==> src/rtl/i2s_apb_sequencer_pkg.sv <==
// ---------------------------------------------------------------------------
// i2s_apb_sequencer_pkg
// Shared types and constants for the I2S APB sequencer:
//   OP_t        - transceiver control word (tran_en is bit 0)
//   seq_state_t - sequencer FSM state encoding
//   *_OFS       - register offsets inside the I2S_top window
//   STAT_*_BIT  - STATUS register bit positions
// Optional build macro used by the sequencer files: I2S_SEQ_TIMEOUT_EN.
// ---------------------------------------------------------------------------
package i2s_apb_sequencer_pkg;

    typedef struct packed {
        logic [30:0] op_cfg;
        logic        tran_en;
    } OP_t;

    typedef enum logic [2:0] {
        S_IDLE,
        S_CFG,
        S_STAT,
        S_TXW,
        S_RXR,
        S_GAP,
        S_DIS,
        S_FIN
    } seq_state_t;

    localparam logic [31:0] CTRL_OFS = 32'h0000_0000;
    localparam logic [31:0] TX_OFS   = 32'h0000_0004;
    localparam logic [31:0] RX_OFS   = 32'h0000_0008;
    localparam logic [31:0] STAT_OFS = 32'h0000_000C;

    localparam int STAT_TXFULL_BIT  = 0;
    localparam int STAT_RXEMPTY_BIT = 1;

    // Control word as written to CTRL, with the enable bit overridden.
    function automatic logic [31:0] with_tran_en(input OP_t c, input logic en);
        OP_t r;
        r         = c;
        r.tran_en = en;
        return r;
    endfunction

endpackage

==> src/rtl/i2s_apb_sequencer_apb_master_if.sv <==
// ---------------------------------------------------------------------------
// apb_master_if
// Single-transfer APB master. A one-cycle req while idle starts a SETUP
// cycle; ACCESS is held until pready. ack is high in the completion cycle
// and rdata is valid alongside it.
// Ports:
//   clk, srst                     clock, synchronous active-high reset
//   req, wr, addr, wdata          transfer request (sampled when idle)
//   psel, penable, pwrite,
//   paddr, pwdata, prdata, pready APB master signals
//   idle                          no transfer in flight
//   ack, rdata                    completion strobe and read data
//   timeout                       transfer abandoned (I2S_SEQ_TIMEOUT_EN only)
// Macro I2S_SEQ_TIMEOUT_EN: abandon an ACCESS phase after 255 cycles
// without pready; otherwise wait indefinitely and timeout stays 0.
// ---------------------------------------------------------------------------
module apb_master_if (
    input  logic        clk,
    input  logic        srst,
    input  logic        req,
    input  logic        wr,
    input  logic [31:0] addr,
    input  logic [31:0] wdata,
    output logic        psel,
    output logic        penable,
    output logic        pwrite,
    output logic [31:0] paddr,
    output logic [31:0] pwdata,
    input  logic [31:0] prdata,
    input  logic        pready,
    output logic        idle,
    output logic        ack,
    output logic [31:0] rdata,
    output logic        timeout
);

    logic        psel_reg;
    logic        penable_reg;
    logic        pwrite_reg;
    logic [31:0] paddr_reg;
    logic [31:0] pwdata_reg;
    logic        access;

    assign access = psel_reg && penable_reg;

`ifdef I2S_SEQ_TIMEOUT_EN
    logic [7:0] wait_cnt_reg;

    always_ff @(posedge clk) begin
        if (srst || !access || pready) begin
            wait_cnt_reg <= '0;
        end else begin
            wait_cnt_reg <= wait_cnt_reg + 8'd1;
        end
    end

    // Counter reads 254 in the 255th ACCESS cycle without pready.
    assign timeout = access && !pready && (wait_cnt_reg == 8'd254);
`else
    assign timeout = 1'b0;
`endif

    always_ff @(posedge clk) begin
        if (srst) begin
            psel_reg    <= 1'b0;
            penable_reg <= 1'b0;
            pwrite_reg  <= 1'b0;
            paddr_reg   <= '0;
            pwdata_reg  <= '0;
        end else if (!psel_reg) begin
            if (req) begin
                psel_reg    <= 1'b1;
                penable_reg <= 1'b0;
                pwrite_reg  <= wr;
                paddr_reg   <= addr;
                pwdata_reg  <= wdata;
            end
        end else if (!penable_reg) begin
            penable_reg <= 1'b1;
        end else if (pready || timeout) begin
            // Address/data are left in place; only the strobes drop.
            psel_reg    <= 1'b0;
            penable_reg <= 1'b0;
        end
    end

    assign psel    = psel_reg;
    assign penable = penable_reg;
    assign pwrite  = pwrite_reg;
    assign paddr   = paddr_reg;
    assign pwdata  = pwdata_reg;
    assign idle    = !psel_reg;
    assign ack     = access && pready;
    assign rdata   = prdata;

endmodule

==> src/rtl/i2s_apb_sequencer.sv <==
// ---------------------------------------------------------------------------
// i2s_apb_sequencer
// APB master that enables an I2S_top transceiver, streams tx_len words into
// its TX register, drains rx_len words from its RX register, then disables
// it. STATUS is polled before every data transfer; when both directions can
// be served they alternate, RX first after each start.
// Ports:
//   pclk, preset                  clock, synchronous active-high reset
//   start, abort                  start pulse (IDLE only), abort level
//   cfg, tx_len, rx_len           control word and word counts (at start)
//   tx_data, tx_valid, tx_ready   TX word stream in
//   rx_data, rx_valid             RX word stream out
//   psel .. pready                APB master port
//   busy, done, err               sequence status
// Macro I2S_SEQ_TIMEOUT_EN: APB transfers abandon after 255 stalled ACCESS
// cycles and err is set; otherwise err is tied to 0.
// ---------------------------------------------------------------------------
module i2s_apb_sequencer
    import i2s_apb_sequencer_pkg::*;
#(
    parameter logic [31:0] ADR_OFFSET = 32'h0,
    parameter int          CNT_W      = 16,
    parameter int          POLL_GAP   = 4
) (
    input  logic             pclk,
    input  logic             preset,
    input  logic             start,
    input  logic             abort,
    input  logic [31:0]      cfg,
    input  logic [CNT_W-1:0] tx_len,
    input  logic [CNT_W-1:0] rx_len,
    input  logic [31:0]      tx_data,
    input  logic             tx_valid,
    output logic             tx_ready,
    output logic [31:0]      rx_data,
    output logic             rx_valid,
    output logic             psel,
    output logic             penable,
    output logic             pwrite,
    output logic [31:0]      paddr,
    output logic [31:0]      pwdata,
    input  logic [31:0]      prdata,
    input  logic             pready,
    output logic             busy,
    output logic             done,
    output logic             err
);

    localparam int GAP_W = (POLL_GAP > 1) ? $clog2(POLL_GAP) : 1;
    localparam logic [GAP_W-1:0] GAP_LAST = GAP_W'((POLL_GAP > 0) ? POLL_GAP - 1 : 0);

    seq_state_t       state_reg, state_next;
    OP_t              cfg_reg;
    logic [CNT_W-1:0] tx_len_reg, rx_len_reg;
    logic [CNT_W-1:0] tx_sent_reg, rx_got_reg;
    logic             last_tx_reg;
    logic             abort_pend_reg;
    logic [GAP_W-1:0] gap_cnt_reg;
    logic [31:0]      rx_data_reg;
    logic             rx_valid_reg;

    logic        m_req, m_wr, m_idle, m_ack, m_timeout;
    logic [31:0] m_addr, m_wdata, m_rdata;

    logic tx_elig, rx_elig, pick_tx, pick_rx, abort_now, all_done;

    apb_master_if u_apb (
        .clk     (pclk),
        .srst    (preset),
        .req     (m_req),
        .wr      (m_wr),
        .addr    (m_addr),
        .wdata   (m_wdata),
        .psel    (psel),
        .penable (penable),
        .pwrite  (pwrite),
        .paddr   (paddr),
        .pwdata  (pwdata),
        .prdata  (prdata),
        .pready  (pready),
        .idle    (m_idle),
        .ack     (m_ack),
        .rdata   (m_rdata),
        .timeout (m_timeout)
    );

    // Eligibility is only meaningful in the STATUS read completion cycle.
    assign tx_elig   = (tx_sent_reg < tx_len_reg) && tx_valid && !m_rdata[STAT_TXFULL_BIT];
    assign rx_elig   = (rx_got_reg < rx_len_reg) && !m_rdata[STAT_RXEMPTY_BIT];
    assign pick_tx   = tx_elig && (!rx_elig || !last_tx_reg);
    assign pick_rx   = rx_elig && !pick_tx;
    assign abort_now = abort || abort_pend_reg;
    assign all_done  = (tx_sent_reg == tx_len_reg) && (rx_got_reg == rx_len_reg);

    always_comb begin
        state_next = state_reg;
        m_req      = 1'b0;
        m_wr       = 1'b0;
        m_addr     = ADR_OFFSET + STAT_OFS;
        m_wdata    = '0;
        unique case (state_reg)
            S_IDLE: begin
                if (start) begin
                    state_next = ((tx_len == '0) && (rx_len == '0)) ? S_DIS : S_CFG;
                end
            end
            S_CFG: begin
                m_req   = m_idle;
                m_wr    = 1'b1;
                m_addr  = ADR_OFFSET + CTRL_OFS;
                m_wdata = with_tran_en(cfg_reg, 1'b1);
                if (m_timeout) begin
                    state_next = S_DIS;
                end else if (m_ack) begin
                    state_next = abort_now ? S_DIS : S_STAT;
                end
            end
            S_STAT: begin
                // psel low here means the poll has not been issued yet,
                // so completion/abort is decided before touching the bus.
                if (m_idle) begin
                    if (abort_now || all_done) begin
                        state_next = S_DIS;
                    end else begin
                        m_req = 1'b1;
                    end
                end else if (m_timeout) begin
                    state_next = S_DIS;
                end else if (m_ack) begin
                    if (abort_now) begin
                        state_next = S_DIS;
                    end else if (pick_tx) begin
                        state_next = S_TXW;
                    end else if (pick_rx) begin
                        state_next = S_RXR;
                    end else begin
                        state_next = (POLL_GAP == 0) ? S_STAT : S_GAP;
                    end
                end
            end
            S_TXW: begin
                m_req   = m_idle;
                m_wr    = 1'b1;
                m_addr  = ADR_OFFSET + TX_OFS;
                m_wdata = tx_data;
                if (m_timeout) begin
                    state_next = S_DIS;
                end else if (m_ack) begin
                    state_next = abort_now ? S_DIS : S_STAT;
                end
            end
            S_RXR: begin
                m_req  = m_idle;
                m_addr = ADR_OFFSET + RX_OFS;
                if (m_timeout) begin
                    state_next = S_DIS;
                end else if (m_ack) begin
                    state_next = abort_now ? S_DIS : S_STAT;
                end
            end
            S_GAP: begin
                if (abort_now || all_done) begin
                    state_next = S_DIS;
                end else if (gap_cnt_reg == GAP_LAST) begin
                    state_next = S_STAT;
                end
            end
            S_DIS: begin
                m_req   = m_idle;
                m_wr    = 1'b1;
                m_addr  = ADR_OFFSET + CTRL_OFS;
                m_wdata = with_tran_en(cfg_reg, 1'b0);
                if (m_timeout || m_ack) begin
                    state_next = S_FIN;
                end
            end
            S_FIN: begin
                state_next = S_IDLE;
            end
            default: begin
                state_next = S_IDLE;
            end
        endcase
    end

    always_ff @(posedge pclk) begin
        if (preset) begin
            state_reg      <= S_IDLE;
            cfg_reg        <= '0;
            tx_len_reg     <= '0;
            rx_len_reg     <= '0;
            tx_sent_reg    <= '0;
            rx_got_reg     <= '0;
            last_tx_reg    <= 1'b0;
            abort_pend_reg <= 1'b0;
            gap_cnt_reg    <= '0;
            rx_data_reg    <= '0;
            rx_valid_reg   <= 1'b0;
        end else begin
            state_reg    <= state_next;
            rx_valid_reg <= 1'b0;

            if (state_reg == S_IDLE) begin
                if (start) begin
                    cfg_reg        <= cfg;
                    tx_len_reg     <= tx_len;
                    rx_len_reg     <= rx_len;
                    tx_sent_reg    <= '0;
                    rx_got_reg     <= '0;
                    // Pretend TX was served last so the first tie goes to RX.
                    last_tx_reg    <= 1'b1;
                    abort_pend_reg <= 1'b0;
                end
            end else if (abort && (state_reg != S_DIS) && (state_reg != S_FIN)) begin
                abort_pend_reg <= 1'b1;
            end

            if ((state_reg == S_STAT) && m_ack && (pick_tx || pick_rx)) begin
                last_tx_reg <= pick_tx;
            end

            if ((state_reg == S_TXW) && m_ack && (tx_sent_reg < tx_len_reg)) begin
                tx_sent_reg <= tx_sent_reg + CNT_W'(1);
            end

            if ((state_reg == S_RXR) && m_ack) begin
                rx_data_reg  <= m_rdata;
                rx_valid_reg <= 1'b1;
                if (rx_got_reg < rx_len_reg) begin
                    rx_got_reg <= rx_got_reg + CNT_W'(1);
                end
            end

            if ((state_next == S_GAP) && (state_reg != S_GAP)) begin
                gap_cnt_reg <= '0;
            end else if (state_reg == S_GAP) begin
                gap_cnt_reg <= gap_cnt_reg + GAP_W'(1);
            end
        end
    end

`ifdef I2S_SEQ_TIMEOUT_EN
    logic err_reg;

    always_ff @(posedge pclk) begin
        if (preset) begin
            err_reg <= 1'b0;
        end else if ((state_reg == S_IDLE) && start) begin
            err_reg <= 1'b0;
        end else if (m_timeout) begin
            err_reg <= 1'b1;
        end
    end

    assign err = err_reg;
`else
    assign err = 1'b0;
`endif

    assign busy     = (state_reg != S_IDLE) && (state_reg != S_FIN);
    assign done     = (state_reg == S_FIN);
    assign tx_ready = (state_reg == S_TXW) && m_ack;
    assign rx_data  = rx_data_reg;
    assign rx_valid = rx_valid_reg;

endmodule

==> config.mk <==
export PLATFORM = asap7
export DESIGN_NAME = i2s_apb_sequencer
export DESIGN_NICKNAME = d
export VERILOG_FILES = /design/src/rtl/i2s_apb_sequencer_pkg.sv /design/src/rtl/i2s_apb_sequencer_apb_master_if.sv /design/src/rtl/i2s_apb_sequencer.sv
export SDC_FILE = /design/constraint.sdc
export NUM_CORES = 1
export LEC_CHECK = 0
export ABC_CLOCK_PERIOD_IN_PS = 380
export BUFFER_PORTS_ARGS = -buffer_cell BUFx2_ASAP7_75t_R
export CORE_ASPECT_RATIO = 1.75
export CORE_MARGIN = 1
export CORE_UTILIZATION = 45
export CORNER = TC
export CTS_BUF_LIST = BUFx8_ASAP7_75t_R
export CTS_CLUSTER_DIAMETER = 50
export DETAILED_ROUTE_END_ITERATION = 10
export HOLD_SLACK_MARGIN = 5.0
export PLACE_DENSITY = 0.8
export SETUP_SLACK_MARGIN = 15.0
export SYNTH_ARGS = -nofsm -noshare
export SYNTH_HDL_FRONTEND = slang
export SYNTH_SLANG_ARGS = --single-unit
export TNS_END_PERCENT = 20
==> constraint.sdc <==
# times in ps, capacitances in fF
create_clock -name pclk -period 380 [get_ports pclk]
set_clock_uncertainty 5 [all_clocks]
set_input_delay 38 -clock pclk [delete_from_list [all_inputs] [get_ports pclk]]
set_output_delay 38 -clock pclk [all_outputs]
set_load 2 [all_outputs]
==> asap7_excerpts/config.mk <==
# Some lines of asap7/config.mk
# The design's config.mk overrides what is set with ?=.
export DONT_USE_CELLS          = *x1p*_ASAP7* *xp*_ASAP7*
export DONT_USE_CELLS          += SDF* ICG*
export IO_PLACER_H             ?= M4
export IO_PLACER_V             ?= M5
export PLACE_DENSITY ?= 0.60
export MIN_ROUTING_LAYER       ?= M2
export MIN_CLK_ROUTING_LAYER   ?= M4
export MAX_ROUTING_LAYER       ?= M7
==> asap7_excerpts/tech.lef <==
# Some lines of asap7/lef/asap7_tech_1x_201209.lef
LAYER M2
  TYPE ROUTING ;
  DIRECTION HORIZONTAL ;
  WIDTH 0.018 ;
  PITCH 0.045 0.036 ;
END M2
LAYER M3
  TYPE ROUTING ;
  DIRECTION VERTICAL ;
  PITCH 0.036 ;
  WIDTH 0.018 ;
END M3
LAYER M4
  TYPE ROUTING ;
  DIRECTION HORIZONTAL ;
  PITCH 0.048 ;
  WIDTH 0.024 ;
END M4
LAYER M5
  TYPE ROUTING ;
  DIRECTION VERTICAL ;
  PITCH 0.048 ;
  WIDTH 0.024 ;
END M5
LAYER M6
  TYPE ROUTING ;
  DIRECTION HORIZONTAL ;
  PITCH 0.064 ;
  WIDTH 0.032 ;
END M6
LAYER M7
  TYPE ROUTING ;
  DIRECTION VERTICAL ;
  PITCH 0.064 ;
  WIDTH 0.032 ;
  TYPE ROUTING ;
  DIRECTION VERTICAL ;
END M7
# Some lines of asap7/lef/asap7sc7p5t_28_R_1x_220121a.lef
SITE asap7sc7p5t
  CLASS CORE ;
  SIZE 0.054 BY 0.270 ;
END asap7sc7p5t
==> asap7_excerpts/setRC.tcl <==
# Some lines of asap7/setRC.tcl
# kohm/um and fF/um, for estimates until the routed wires are extracted.
set_layer_rc -layer M2 -resistance 4.62311E-02 -capacitance 1.84542E-01
set_layer_rc -layer M3 -resistance 3.63251E-02 -capacitance 1.53955E-01
set_layer_rc -layer M4 -resistance 2.03083E-02 -capacitance 1.89434E-01
set_layer_rc -layer M5 -resistance 1.93005E-02 -capacitance 1.71593E-01
set_layer_rc -layer M6 -resistance 1.18619E-02 -capacitance 1.76146E-01
set_layer_rc -layer M7 -resistance 1.25311E-02 -capacitance 1.47030E-01
set_wire_rc -signal -resistance 3.23151E-02 -capacitance 1.73323E-01
set_wire_rc -clock -resistance 5.13971E-02 -capacitance 1.44549E-01
==> asap7_excerpts/cells.lib <==
/* Parts of the Liberty data used for synthesis and timing (excerpt, values as in the source). It
   holds, for a selection of cell families, the type with the most instances after synthesis of run
   1. Some cells of the worst setup path after synthesis of run 1 are included. Some of that path's
   arcs have their delay table, with only the index points near the path's slews and loads. Where
   several tables fit an arc's edges, the slowest sets its delay; tables that set no delay on this
   path are left out. All files have the units and conditions of the first. Everything else is left
   out. */
/* asap7/lib/NLDM/asap7sc7p5t_INVBUF_RVT_TT_nldm_220122.lib.gz */
library (asap7sc7p5t_INVBUF_RVT_TT_nldm_211120) {
  delay_model : table_lookup;
  capacitive_load_unit (1,ff);
  leakage_power_unit : "1pW";
  time_unit : "1ps";
  voltage_unit : "1V";
  input_threshold_pct_fall : 50;
  input_threshold_pct_rise : 50;
  nom_temperature : 25;
  nom_voltage : 0.7;
  output_threshold_pct_fall : 50;
  output_threshold_pct_rise : 50;
  slew_lower_threshold_pct_fall : 10;
  slew_lower_threshold_pct_rise : 10;
  slew_upper_threshold_pct_fall : 90;
  slew_upper_threshold_pct_rise : 90;
  operating_conditions (PVT_0P7V_25C) {
    process : 1;
    temperature : 25;
    voltage : 0.7;
  }
  lu_table_template (delay_template_7x7_x1) {
    variable_1 : input_net_transition;
    variable_2 : total_output_net_capacitance;
  }
  cell (BUFx6f_ASAP7_75t_R) {
    area : 0.1458;
    pin (Y) {
      direction : output;
      function : "A";
      timing () {
        related_pin : "A";
        timing_sense : positive_unate;
        timing_type : combinational;
        cell_fall (delay_template_7x7_x1) {
          index_1 ("20, 40, 80");
          index_2 ("2.88, 5.76, 11.52");
          values ( \
            "21.2604, 23.4789, 27.2467", \
            "27.2737, 29.6023, 33.501", \
            "35.5785, 38.1133, 42.1747" \
          );
        }
      }
    }
    pin (A) {
      direction : input;
      capacitance : 1.20287;
      rise_capacitance : 1.20169;
      fall_capacitance : 1.20287;
    }
  }
  cell (INVx1_ASAP7_75t_R) {
    area : 0.04374;
    leakage_power () {
      value : 51.1588;
    }
    pin (Y) {
      direction : output;
      function : "!A";
    }
    pin (A) {
      direction : input;
      capacitance : 0.619928;
      rise_capacitance : 0.619928;
      fall_capacitance : 0.619647;
    }
  }
}
/* asap7/lib/NLDM/asap7sc7p5t_OA_RVT_TT_nldm_211120.lib.gz */
library (asap7sc7p5t_OA_RVT_TT_nldm_211120) {
  lu_table_template (delay_template_7x7_x1) {
    variable_1 : input_net_transition;
    variable_2 : total_output_net_capacitance;
  }
  cell (OA211x2_ASAP7_75t_R) {
    area : 0.11664;
    leakage_power () {
      value : 158.446;
    }
    pin (Y) {
      direction : output;
      function : "(A1 * B * C) + (A2 * B * C)";
    }
    pin (A1) {
      direction : input;
      capacitance : 0.488092;
      rise_capacitance : 0.483123;
      fall_capacitance : 0.488092;
    }
    pin (A2) {
      direction : input;
      capacitance : 0.516908;
      rise_capacitance : 0.516651;
      fall_capacitance : 0.516908;
    }
    pin (B) {
      direction : input;
      capacitance : 0.393812;
      rise_capacitance : 0.393812;
      fall_capacitance : 0.387549;
    }
    pin (C) {
      direction : input;
      capacitance : 0.404454;
      rise_capacitance : 0.404454;
      fall_capacitance : 0.395856;
    }
  }
  cell (OA21x2_ASAP7_75t_R) {
    area : 0.10206;
    pin (Y) {
      direction : output;
      function : "(A1 * B) + (A2 * B)";
      timing () {
        related_pin : "B";
        timing_sense : positive_unate;
        timing_type : combinational;
        when : "(A1 * !A2)";
        cell_fall (delay_template_7x7_x1) {
          index_1 ("10, 20, 40");
          index_2 ("1.44, 2.88");
          values ( \
            "18.7101, 21.695", \
            "22.3075, 25.2924", \
            "28.3945, 31.4929" \
          );
        }
      }
    }
    pin (A1) {
      direction : input;
      capacitance : 0.554684;
      rise_capacitance : 0.547145;
      fall_capacitance : 0.554684;
    }
    pin (A2) {
      direction : input;
      capacitance : 0.584891;
      rise_capacitance : 0.583924;
      fall_capacitance : 0.584891;
    }
    pin (B) {
      direction : input;
      capacitance : 0.572654;
      rise_capacitance : 0.572654;
      fall_capacitance : 0.565111;
    }
  }
}
/* asap7/lib/NLDM/asap7sc7p5t_SEQ_RVT_TT_nldm_220123.lib */
library (asap7sc7p5t_SEQ_RVT_TT_nldm_220123) {
  lu_table_template (delay_template_7x7) {
    variable_1 : input_net_transition;
    variable_2 : total_output_net_capacitance;
  }
  cell (DFFHQNx1_ASAP7_75t_R) {
    area : 0.2916;
    leakage_power () {
      value : 229.737;
    }
    pin (QN) {
      direction : output;
      function : "IQN";
      timing () {
        related_pin : "CLK";
        timing_sense : non_unate;
        timing_type : rising_edge;
        cell_fall (delay_template_7x7) {
          index_1 ("5, 10, 20");
          index_2 ("0.72, 1.44");
          values ( \
            "45.3965, 50.6291", \
            "47.1353, 52.3665", \
            "50.4067, 55.6394" \
          );
        }
      }
    }
    pin (CLK) {
      direction : input;
      capacitance : 0.474736;
      rise_capacitance : 0.474467;
      fall_capacitance : 0.474736;
    }
    pin (D) {
      direction : input;
      capacitance : 0.558822;
      rise_capacitance : 0.558822;
      fall_capacitance : 0.555706;
    }
    ff (IQN,IQNN) {
      clocked_on : "CLK";
      next_state : "!D";
    }
  }
}
/* asap7/lib/NLDM/asap7sc7p5t_SIMPLE_RVT_TT_nldm_211120.lib.gz */
library (asap7sc7p5t_SIMPLE_RVT_TT_nldm_211120) {
  lu_table_template (delay_template_7x7_x1) {
    variable_1 : input_net_transition;
    variable_2 : total_output_net_capacitance;
  }
  cell (NOR2x2_ASAP7_75t_R) {
    area : 0.1458;
    pin (Y) {
      direction : output;
      function : "(!A * !B)";
      timing () {
        related_pin : "B";
        timing_sense : negative_unate;
        timing_type : combinational;
        cell_rise (delay_template_7x7_x1) {
          index_1 ("10, 20, 40");
          index_2 ("1.44, 2.88");
          values ( \
            "9.89096, 12.8734", \
            "12.4282, 16.01", \
            "15.8227, 20.4957" \
          );
        }
      }
    }
    pin (A) {
      direction : input;
      capacitance : 1.93079;
      rise_capacitance : 1.86264;
      fall_capacitance : 1.93079;
    }
    pin (B) {
      direction : input;
      capacitance : 2.05083;
      rise_capacitance : 2.05083;
      fall_capacitance : 2.04352;
    }
  }
  cell (OR3x1_ASAP7_75t_R) {
    area : 0.08748;
    pin (Y) {
      direction : output;
      function : "(A) + (B) + (C)";
      timing () {
        related_pin : "B";
        timing_sense : positive_unate;
        timing_type : combinational;
        cell_fall (delay_template_7x7_x1) {
          index_1 ("10, 20, 40");
          index_2 ("0.72, 1.44");
          values ( \
            "28.5706, 32.1562", \
            "30.9661, 34.5532", \
            "35.4464, 39.0772" \
          );
        }
      }
    }
    pin (A) {
      direction : input;
      capacitance : 0.591509;
      rise_capacitance : 0.591509;
      fall_capacitance : 0.589412;
    }
    pin (B) {
      direction : input;
      capacitance : 0.553062;
      rise_capacitance : 0.541743;
      fall_capacitance : 0.553062;
    }
    pin (C) {
      direction : input;
      capacitance : 0.553348;
      rise_capacitance : 0.540973;
      fall_capacitance : 0.553348;
    }
  }
  cell (OR3x2_ASAP7_75t_R) {
    area : 0.10206;
    pin (Y) {
      direction : output;
      function : "(A) + (B) + (C)";
      timing () {
        related_pin : "C";
        timing_sense : positive_unate;
        timing_type : combinational;
        cell_fall (delay_template_7x7_x1) {
          index_1 ("10, 20, 40, 80");
          index_2 ("1.44, 2.88, 5.76");
          values ( \
            "36.1763, 40.3225, 46.9183", \
            "38.1917, 42.3487, 48.9779", \
            "42.0813, 46.2295, 52.843", \
            "48.1552, 52.4161, 59.243" \
          );
        }
      }
    }
    pin (A) {
      direction : input;
      capacitance : 0.59146;
      rise_capacitance : 0.59146;
      fall_capacitance : 0.590717;
    }
    pin (B) {
      direction : input;
      capacitance : 0.551112;
      rise_capacitance : 0.539741;
      fall_capacitance : 0.551112;
    }
    pin (C) {
      direction : input;
      capacitance : 0.58047;
      rise_capacitance : 0.568895;
      fall_capacitance : 0.58047;
    }
  }
  cell (OR4x1_ASAP7_75t_R) {
    area : 0.10206;
    pin (Y) {
      direction : output;
      function : "(A) + (B) + (C) + (D)";
      timing () {
        related_pin : "B";
        timing_sense : positive_unate;
        timing_type : combinational;
        cell_fall (delay_template_7x7_x1) {
          index_1 ("5, 10, 20, 40");
          index_2 ("1.44, 2.88, 5.76, 11.52");
          values ( \
            "38.4063, 45.0185, 56.0514, 75.7499", \
            "39.434, 46.0291, 57.0658, 76.7878", \
            "41.6042, 48.1986, 59.2439, 78.9521", \
            "46.2311, 52.866, 63.899, 83.5631" \
          );
        }
      }
    }
    pin (A) {
      direction : input;
      capacitance : 0.596175;
      rise_capacitance : 0.596175;
      fall_capacitance : 0.592498;
    }
    pin (B) {
      direction : input;
      capacitance : 0.551855;
      rise_capacitance : 0.541074;
      fall_capacitance : 0.551855;
    }
    pin (C) {
      direction : input;
      capacitance : 0.547777;
      rise_capacitance : 0.537029;
      fall_capacitance : 0.547777;
    }
    pin (D) {
      direction : input;
      capacitance : 0.567232;
      rise_capacitance : 0.554792;
      fall_capacitance : 0.567232;
    }
  }
}
Cells and area after synthesis of run 1, for the excerpt's cell types
Instances and area: DFFHQNx1 (count 172, area 50.155 um2); INVx1 (count 156, area 6.823 um2); OA211x2 (count 140, area 16.330 um2); OR3x1 (count 35, area 3.062 um2); OR4x1 (count 18, area 1.837 um2); OA21x2 (count 14, area 1.429 um2); OR3x2 (count 3, area 0.306 um2); BUFx6f (count 2, area 0.292 um2); NOR2x2 (count 1, area 0.146 um2); types not in the excerpt (28) (count 444, area 44.848 um2); total (count 985, area 125.228 um2).

Slew, load and delay along the worst setup path after synthesis of run 1
No wires, ideal clock.

Path type: reg-to-reg. Launch clock arrival: 0.0 ps.

Arc by arc: DFFHQNx1 (pins CLK->QN, transitions rise->fall, slew at the input 0.0 ps, output load 1.20 fF, arc delay 47.2 ps, arrival at the output 47.2 ps); BUFx6f (pins A->Y, transitions fall->fall, slew at the input 22.9 ps, output load 4.84 fF, arc delay 23.6 ps, arrival at the output 70.8 ps); OR4x1 (pins B->Y, transitions fall->fall, slew at the input 10.5 ps, output load 3.56 fF, arc delay 48.7 ps, arrival at the output 119.6 ps); OR3x1 (pins C->Y, transitions fall->fall, slew at the input 33.2 ps, output load 2.61 fF, arc delay 42.0 ps, arrival at the output 161.6 ps); OR3x2 (pins C->Y, transitions fall->fall, slew at the input 25.0 ps, output load 3.59 fF, arc delay 44.9 ps, arrival at the output 206.5 ps); OR3x2 (pins C->Y, transitions fall->fall, slew at the input 22.1 ps, output load 3.59 fF, arc delay 44.4 ps, arrival at the output 250.9 ps); OR3x2 (pins C->Y, transitions fall->fall, slew at the input 22.3 ps, output load 3.56 fF, arc delay 44.4 ps, arrival at the output 295.3 ps); OR3x1 (pins C->Y, transitions fall->fall, slew at the input 22.2 ps, output load 2.06 fF, arc delay 37.7 ps, arrival at the output 333.0 ps); OR3x1 (pins B->Y, transitions fall->fall, slew at the input 21.5 ps, output load 0.57 fF, arc delay 30.5 ps, arrival at the output 363.5 ps); OA21x2 (pins B->Y, transitions fall->fall, slew at the input 11.4 ps, output load 2.04 fF, arc delay 20.5 ps, arrival at the output 384.0 ps); NOR2x2 (pins B->Y, transitions fall->rise, slew at the input 13.7 ps, output load 0.56 fF, arc delay 8.9 ps, arrival at the output 392.8 ps).

Arrival: 392.8 ps. Data required time: 354.8 ps. Path slack: -38.0 ps.

==> flow_summary.json, run 1 <==
{
  "cts_max_level": 4,
  "cp_cell_sequence": "XNOR2x2, OA21x2, AO222x2, AO32x1, AO21x1, OR5x1, BUFx6f, OR3x2, OR3x1, AOI21x1",
  "drtPass1Iterations": 4,
  "setup_ws_ps": -17.0,
  "rsz0062_at_grt": "true",
  "cp.required_ps": 423,
  "grt-busiest-layer": "M3",
  "drc": 0,
  "async_flop_share_pct": 0,
  "grt_max_degree": 97,
  "drv_cap": 0,
  "die_area_um2": 352,
  "min_to": "rx_data[16]",
  "finalHoldViolCount": 0,
  "dpl.hpwl_um": 2140,
  "fp.dieW_um": 14.6,
  "path_delay_family": "compound AO/OA/AOI/OAI gates",
  "cts_buffers": 17,
  "cts.sinks": 172,
  "violations": "negative setup slack",
  "initial_core_util_pct": 45.5,
  "yosys.area.top_type": "DFFHQNx1",
  "hold_depth": 3,
  "rows": 81,
  "die_y_um": 24.1,
  "clockBufferDepth": 2,
  "r2r_start": "rx_got_reg[6]",
  "cts_root_buf": "BUFx8",
  "cp_slowest_cell": "DFFHQNx1",
  "synthDistinctLibCells": 37,
  "min_from": "prdata[16]",
  "hold_ws_ps": 14.6,
  "clk_latency_ps": 65,
  "reg2reg_slack_ps": -17,
  "final_common_cell": "BUFx2",
  "cts.clk_slew.worst_paths_ps": 19,
  "worst_pin_slew_ps": 201,
  "numPortBuffers": 205,
  "total_power_uw": 1240,
  "vias": 9885,
  "maxSlewHeadroom_pct": 37.1,
  "syn-instance-count": 985,
  "m4_length_um": 254,
  "grt_pass1_vias": 9622,
  "critical_path_class": "flip-flop to flip-flop",
  "powerDensity_mw_per_mm2": 7900,
  "coreArea_um2": 275,
  "final-setup-viol-count": 43,
  "ys_seq_area_share_pct": 40.1,
  "wl_per_cell_um": 1.98,
  "wl_m2_um": 959,
  "wirelength_um": 2910,
  "hold_class": "input pin to flip-flop",
  "outcome": "complete, but fails checks",
  "grtUsagem3_pct": 22.3,
  "drt_iter0_markers": 211,
  "slew_viol_final": 0,
  "diodes": 0,
  "critPathBufInv": 1,
  "critPathCaptureType": "flip-flop",
  "cts_tree": "done",
  "yosysWarnings": 1,
  "synth.top_cell.area_share_pct": 40.1,
  "crit_fanout": 7,
  "ys_top_cells_by_area": "DFFHQNx1 40%, OA211x2 13%, NAND2x1 5.8%, INVx1 5.4%, BUFx2 5.2%",
  "layout_common_cells": "260 x BUFx2, 172 x DFFHQNx1, 158 x INVx1",
  "synth_seq_cells": 172,
  "grt-ovfl-total": 0,
  "syn-cell-area_um2": 125,
  "wl_m3_um": 1560,
  "synth_top_flop_cell": "DFFHQNx1",
  "finalNetCount": 1430,
  "ff2ff_path_depth": 10,
  "arrival_ps": 440,
  "peakVddDrop_uv": 3040,
  "min_period_ps": 397,
  "post-place-ws_ps": -30.7,
  "grt_use_total_pct": 10.0,
  "avgSynthCellArea_um2": 0.127,
  "area_growth_pct": 25.1,
  "final_antenna_net_count": 0,
  "pin_count": 238,
  "vias_per_cell": 6.72,
  "max_freq_mhz": 2520,
  "finalCritPeriodShare_pct": 104,
  "grt_util_m4_pct": 3.09,
  "worstSetupStartpointType": "flip-flop",
  "setup-tns-final_ps": -328,
  "r2r-end": "rx_got_reg[14]",
  "place.gp.congestion": 0.564,
  "critical-path-max-stage-delay_ps": 58,
  "use_m2_pct": 18.9,
  "drive_gt1_share_pct": 50.1,
  "grt_pass1_wl_um": 4550,
  "leakage_uw": 0.150
}
metal layers:
metal,vias to the layer above,share of wire (%)
M1,3961,-
M2,5298,33
M3,502,53
M4,124,8.7
M5,0,4.9
M6,0,0
M7,-,0
what timing repair did:
action | 4_1_cts | 5_1_grt
hold endpoints to repair | 54 | 0
setup endpoints to repair | 51 | 69
setup buffers | 6 | 5
cloned | 1 | 0
hold buffers | 54 | 0
pin swaps | 14 | 19
resized for setup | 2 | 4
per-stage QoR:
step                area (µm²)  instances  utilization [%]
finish                     157       1471             56.9
global route               157       1471             56.9
global placement           147       1373             53.5
detailed placement         147       1373             53.5
CTS                        156       1466             56.7
floorplan                  127       1015                -
where the power goes:
| group | total (µW) | switching [µW] | internal (µW) |
|---|---|---|---|
| Clock | 369 | 196 | 173 |
| Combinational | 263 | 123 | 140 |
| Sequential | 605 | 17.2 | 588 |
area by class of cell:
type | instances | area, µm²
clock buffer | 18 | 3.15
clock inverter | 14 | 0.977
fill | 1410 | 119
inverter | 156 | 6.85
multi-input combinational | 564 | 61.5
sequential | 172 | 50.2
tap | 162 | 4.72
tie | 31 | 1.36
timing repair buffer | 354 | 27.9
cell usage after synthesis, types with 2 or more instances:
library cell  instances
DFFHQNx1            172
INVx1               156
OA211x2             140
BUFx2                89
NAND2x1              83
OR2x2                47
OR3x1                35
AO221x1              34
AO21x1               29
AND2x2               22
AOI21x1              22
XNOR2x2              21
AND3x1               19
OR4x1                18
OA21x2               14
OAI21x1              14
NOR2x1               12
XOR2x2                8
AO22x1                6
OR5x1                 6
AND4x1                4
AO222x2               4
AOI22x1               4
AO32x1                3
MAJx2                 3
OA22x2                3
OAI22x1               3
OR3x2                 3
BUFx6f                2
NAND3x1               2
tightest hold or removal path, delay by kind of cell:
family	cells	cell delay [ps]
AOI/OAI and AO/OA	1	30
buffers and inverters	2	31
how the worst max path moves through the flow:
stage,startpoint,to,slack [ps],depth (start not counted)
floorplan,tx_sent_reg[0],tx_sent_reg[15],-37,10
global placement,rx_got_reg[6],rx_got_reg[13],-24,10
detailed placement,rx_got_reg[6],rx_got_reg[10],-31,10
CTS,rx_got_reg[6],rx_got_reg[14],-21,10
global route,rx_len_reg[6],rx_got_reg[10],-24,10
finish,rx_got_reg[6],rx_got_reg[14],-17,10
cells by family after synthesis:
logic type	Yosys count	synth area share, %
XOR/XNOR	29	3.71
buffers and inverters	248	10.9
AND/OR/NAND/NOR	253	18.3
adder cells (fa/ha/maj)	3	0.314
flip-flops	172	40.1
AO/OA/AOI/OAI	279	26.7
other	1	0.0349
(Power assumes the default switching activity.)
==> inputs of run 2 (changes only) <==
SKIP_LAST_GASP = 1   (was unset)
==> flow_summary.json, run 2 (synthesized netlist as in run 1, its figures left out) <==
{
  "cts_root_buf": "BUFx8",
  "initial_core_util_pct": 45.5,
  "total_power_uw": 1240,
  "rows": 81,
  "crit_fanout": 7,
  "place.gp.congestion": 0.564,
  "min_period_ps": 397,
  "finalCritPeriodShare_pct": 105,
  "finalHoldViolCount": 0,
  "powerDensity_mw_per_mm2": 7910,
  "grt_use_total_pct": 10.0,
  "outcome": "complete, but fails checks",
  "peakVddDrop_uv": 3040,
  "cts.sinks": 172,
  "wirelength_um": 2910,
  "vias": 9883,
  "final_antenna_net_count": 0,
  "grt_pass1_wl_um": 4550,
  "worstSetupStartpointType": "flip-flop",
  "coreArea_um2": 275,
  "cts_buffers": 17,
  "cts_max_level": 4,
  "final_util_pct": 56.8,
  "placed_area_um2": 147,
  "drtPass1Iterations": 4,
  "vias_per_cell": 6.72,
  "drv_cap": 0,
  "area_growth_pct": 24.8,
  "critPathCaptureType": "flip-flop",
  "drc": 0,
  "grt_max_degree": 97,
  "final_cell_area_um2": 156,
  "critical_path_class": "flip-flop to flip-flop",
  "setup_ws_ps": -17.1,
  "die_area_um2": 352,
  "wl_per_cell_um": 1.98,
  "maxSlewHeadroom_pct": 38.7,
  "final-setup-viol-count": 44,
  "fp.dieW_um": 14.6,
  "clk_latency_ps": 65,
  "rsz0062_at_grt": "true",
  "grt-ovfl-total": 0,
  "grt_pass1_vias": 9620,
  "cp.required_ps": 423,
  "worst_pin_slew_ps": 196,
  "setup-tns-final_ps": -452,
  "dpl.hpwl_um": 2140,
  "diodes": 0,
  "layout_common_cells": "260 x BUFx2, 172 x DFFHQNx1, 158 x INVx1",
  "hold_class": "input pin to flip-flop",
  "slew_viol_final": 0,
  "numPortBuffers": 205,
  "cts_tree": "done",
  "leakage_uw": 0.149,
  "max_freq_mhz": 2520,
  "pin_count": 238,
  "violations": "negative setup slack",
  "finalNetCount": 1429,
  "clockBufferDepth": 2,
  "die_y_um": 24.1,
  "arrival_ps": 440,
  "cts.clk_slew.worst_paths_ps": 19,
  "drive_gt1_share_pct": 49.9,
  "final_common_cell": "BUFx2",
  "drt_iter0_markers": 215
}
[run 2: metal layers]
layer / share of wire [%] / track usage (%) / wire length [µm] / vias to the layer above
M1: - / - / - / 3959
M2: 33 / 18.9 / 960 / 5282
M4: 8.8 / 3.09 / 257 / 128
M5: 4.9 / 4.13 / 144 / 0
M3: 53 / 22.3 / 1550 / 514
M6: 0 / 0 / 0 / 0
M7: 0 / 0 / 0 / -
[run 2: path summary, 6_finish.rpt]
check / from / to / slack (ps) / cells after the start
worst min-delay path: prdata[16] / rx_data[16] / 15 / 3
worst min register to register: u_apb.paddr[3] / u_apb.paddr[3] / 62 / 2
worst max register to register: rx_got_reg[6] / rx_got_reg[14] / -17 / 10
worst max-delay path: rx_got_reg[6] / rx_got_reg[14] / -17 / 10
[run 2: report_power, final]
| group | total [µW] | switching (µW) | internal, µW |
|---|---|---|---|
| combinational | 262 | 122 | 139 |
| clock | 370 | 196 | 173 |
| sequential | 605 | 17.1 | 588 |
| total | 1240 | 336 | 900 |
[run 2: layout make-up]
type,instances,area (µm²)
Clock inverter,14,0.977
Fill cell,1413,119
Multi-Input combinational cell,564,61.4
Tap cell,162,4.72
Tie cell,31,1.36
Clock buffer,18,3.15
Inverter,156,6.85
Timing Repair Buffer,353,27.8
Sequential cell,172,50.2
[run 2: metrics by stage]
step                      setup slack, ps  hold WS, ps  std cells
after global routing                -23.9         9.17       1470
after floorplan                     -37.5         49.0       1015
after CTS                           -21.1         10.9       1466
final                               -17.1         14.6       1470
after global placement              -24.2         61.3       1373
after detailed placement            -30.7         63.1       1373
[run 2: timing repair]
action | CTS | global route
resized for setup | 0 | 1
cloned | 1 | 0
endpoints found under the setup margin | 51 | 69
setup buffers | 6 | 4
endpoints found under the hold margin | 54 | 0
hold buffers | 54 | 0
pin swaps | 8 | 10
[run 2: worst max-delay path: stages (launching register included)]
cell      delay [ps]
DFFHQNx1          58
XNOR2x2           40
OA21x2            18
AO222x2           40
AO32x1            33
AO21x1            25
OR5x1             46
BUFx6f            24
OR3x2             43
OR3x1             34
AOI21x1           12
==> inputs of run 3 (changes only) <==
CTS_BUF_LIST = BUFx2_ASAP7_75t_R BUFx4_ASAP7_75t_R BUFx8_ASAP7_75t_R   (was BUFx8_ASAP7_75t_R)
==> flow_summary.json, run 3 (synthesized netlist as in run 1, its figures left out) <==
{
  "outcome": "complete, but fails checks",
  "violations": "negative setup slack",
  "reg2reg_slack_ps": -13,
  "layout_common_cells": "263 x BUFx2, 172 x DFFHQNx1, 155 x INVx1",
  "pin_count": 238,
  "final-setup-viol-count": 46,
  "slew_viol_final": 0,
  "grt-ovfl-total": 0,
  "leakage_uw": 0.151,
  "cts.sinks": 172,
  "dpl.hpwl_um": 2140,
  "ff2ff_path_depth": 10,
  "drtPass1Iterations": 4,
  "drv_cap": 0,
  "p_int_uw": 911,
  "powerDensity_mw_per_mm2": 7950,
  "hold_depth": 3,
  "final-instance-count-excl-fill": 1473,
  "finalCritPeriodShare_pct": 103,
  "arrival_ps": 436,
  "r2r-end": "rx_got_reg[14]",
  "grt_pass1_wl_um": 4540,
  "place.gp.congestion": 0.564,
  "startpoint": "rx_got_reg[6]",
  "crit_fanout": 7,
  "worstSetupStartpointType": "flip-flop",
  "cts_tree": "done",
  "p_comb_share_pct": 21.5,
  "power.share.sequential_pct": 48.4,
  "p_clk_share_pct": 30.1,
  "numPortBuffers": 205,
  "finalNetCount": 1432,
  "clockBufferDepth": 2,
  "post-place-ws_ps": -30.7,
  "final_antenna_net_count": 0,
  "critical_path_class": "flip-flop to flip-flop",
  "filler_cell_count": 1411,
  "critPathCaptureType": "flip-flop",
  "min_period_ps": 393,
  "peakVddDrop_uv": 3040,
  "hold_class": "input pin to flip-flop",
  "cts.clk_slew.worst_paths_ps": 19,
  "dp_cells": 1373,
  "cts_buffers": 17,
  "drt_iter0_markers": 208,
  "final_common_cell": "BUFx2",
  "maxSlewHeadroom_pct": 38.0,
  "max_freq_mhz": 2540,
  "worst_pin_slew_ps": 198,
  "r2r_start": "rx_got_reg[6]",
  "swShare_pct": 27.1,
  "initial_core_util_pct": 45.5,
  "setup_ws_ps": -13.0,
  "vias_per_cell": 6.74,
  "cts_max_level": 4,
  "die_y_um": 24.1,
  "grt_use_total_pct": 9.97,
  "register_area_um2": 50.2,
  "vias": 9929,
  "area_growth_pct": 25.4,
  "wirelength_um": 2950,
  "switchingPower_uw": 338,
  "fp.dieW_um": 14.6,
  "clk_latency_ps": 65,
  "coreArea_um2": 275,
  "multiInputGateArea_um2": 61.5,
  "setup-tns-final_ps": -372,
  "critPathCapture": "rx_got_reg[14]",
  "drc": 0,
  "cp.required_ps": 423,
  "wl_per_cell_um": 2.00,
  "cts_root_buf": "BUFx8",
  "diodes": 0,
  "drive_gt1_share_pct": 50.4,
  "rows": 81,
  "die_area_um2": 352,
  "rsz0062_at_grt": "true",
  "grt_pass1_vias": 9604,
  "grt_max_degree": 97,
  "finalHoldViolCount": 0
}
==> run 3: cell count changes in the layout (fill, tap and decap cells not counted), sizes merged <==
cell and change:
BUF +6, INV -3
==> run 3: final cells by class <==
type	instances	area share, %
Tie cell	31	0.863
Sequential cell	172	31.9
Clock inverter	11	0.538
Tap cell	162	3.01
Multi-Input combinational cell	564	39.1
Clock buffer	21	2.14
Timing Repair Buffer	356	18.0
Inverter	156	4.36
==> run 3: repair_timing <==
| action | CTS | global route |
|---|---|---|
| hold endpoints to repair | 54 | 0 |
| setup buffers | 6 | 5 |
| endpoints found under the setup margin | 51 | 69 |
| cloned | 0 | 3 |
| gates resized for setup | 0 | 14 |
| pin swaps | 8 | 14 |
| hold buffers | 54 | 0 |
==> run 3: worst max-delay path, cell delays in order (launching register included) <==
cell and delay, ps:
DFFHQNx1 58, XNOR2x2 41, OA21x2 18, AO222x2 40
AO32x1 33, AO21x1 24, OR5x1 42, BUFx6f 23
OR3x2 43, OR3x1 35, AOI21x1 12
==> run 3: layer usage <==
layer  track usage [%]  routed length (µm)  vias up
M7                   0                   0        -
M2                18.9                 986     5328
M4                3.07                 246      125
M1                   -                   -     3965
M5                4.09                 143        0
M6                   0                   0        0
M3                22.2                1570      511
==> run 3: how the worst min path moves through the flow <==
stage / startpoint / slack (ps) / endpoint
floorplan: pready / 49 / u_apb.penable
detailed placement: u_apb.paddr[3] / 63 / u_apb.paddr[3]
global placement: u_apb.paddr[3] / 61 / u_apb.paddr[3]
finish: prdata[16] / 15 / rx_data[16]
global route: prdata[16] / 9 / rx_data[16]
CTS: prdata[23] / 11 / rx_data[23]
==> run 3: through the flow <==
step	area [µm²]	util (%)	total power, µW	hold slack (ps)
finish	157	57.1	1250	14.8
global route	157	57.1	1280	9.20
CTS	156	56.7	1250	10.9
detailed placement	147	53.5	875	63.1
global placement	147	53.5	872	61.3
floorplan	127	-	806	49.0
==> run 3: power by group through the flow <==
stage	clock (µW)	sequential (µW)	combinational (µW)
after floorplan	0	625	181
after detailed placement	0	624	251
after global placement	0	624	248
after CTS	381	605	262
final	376	605	268
after global routing	397	606	282
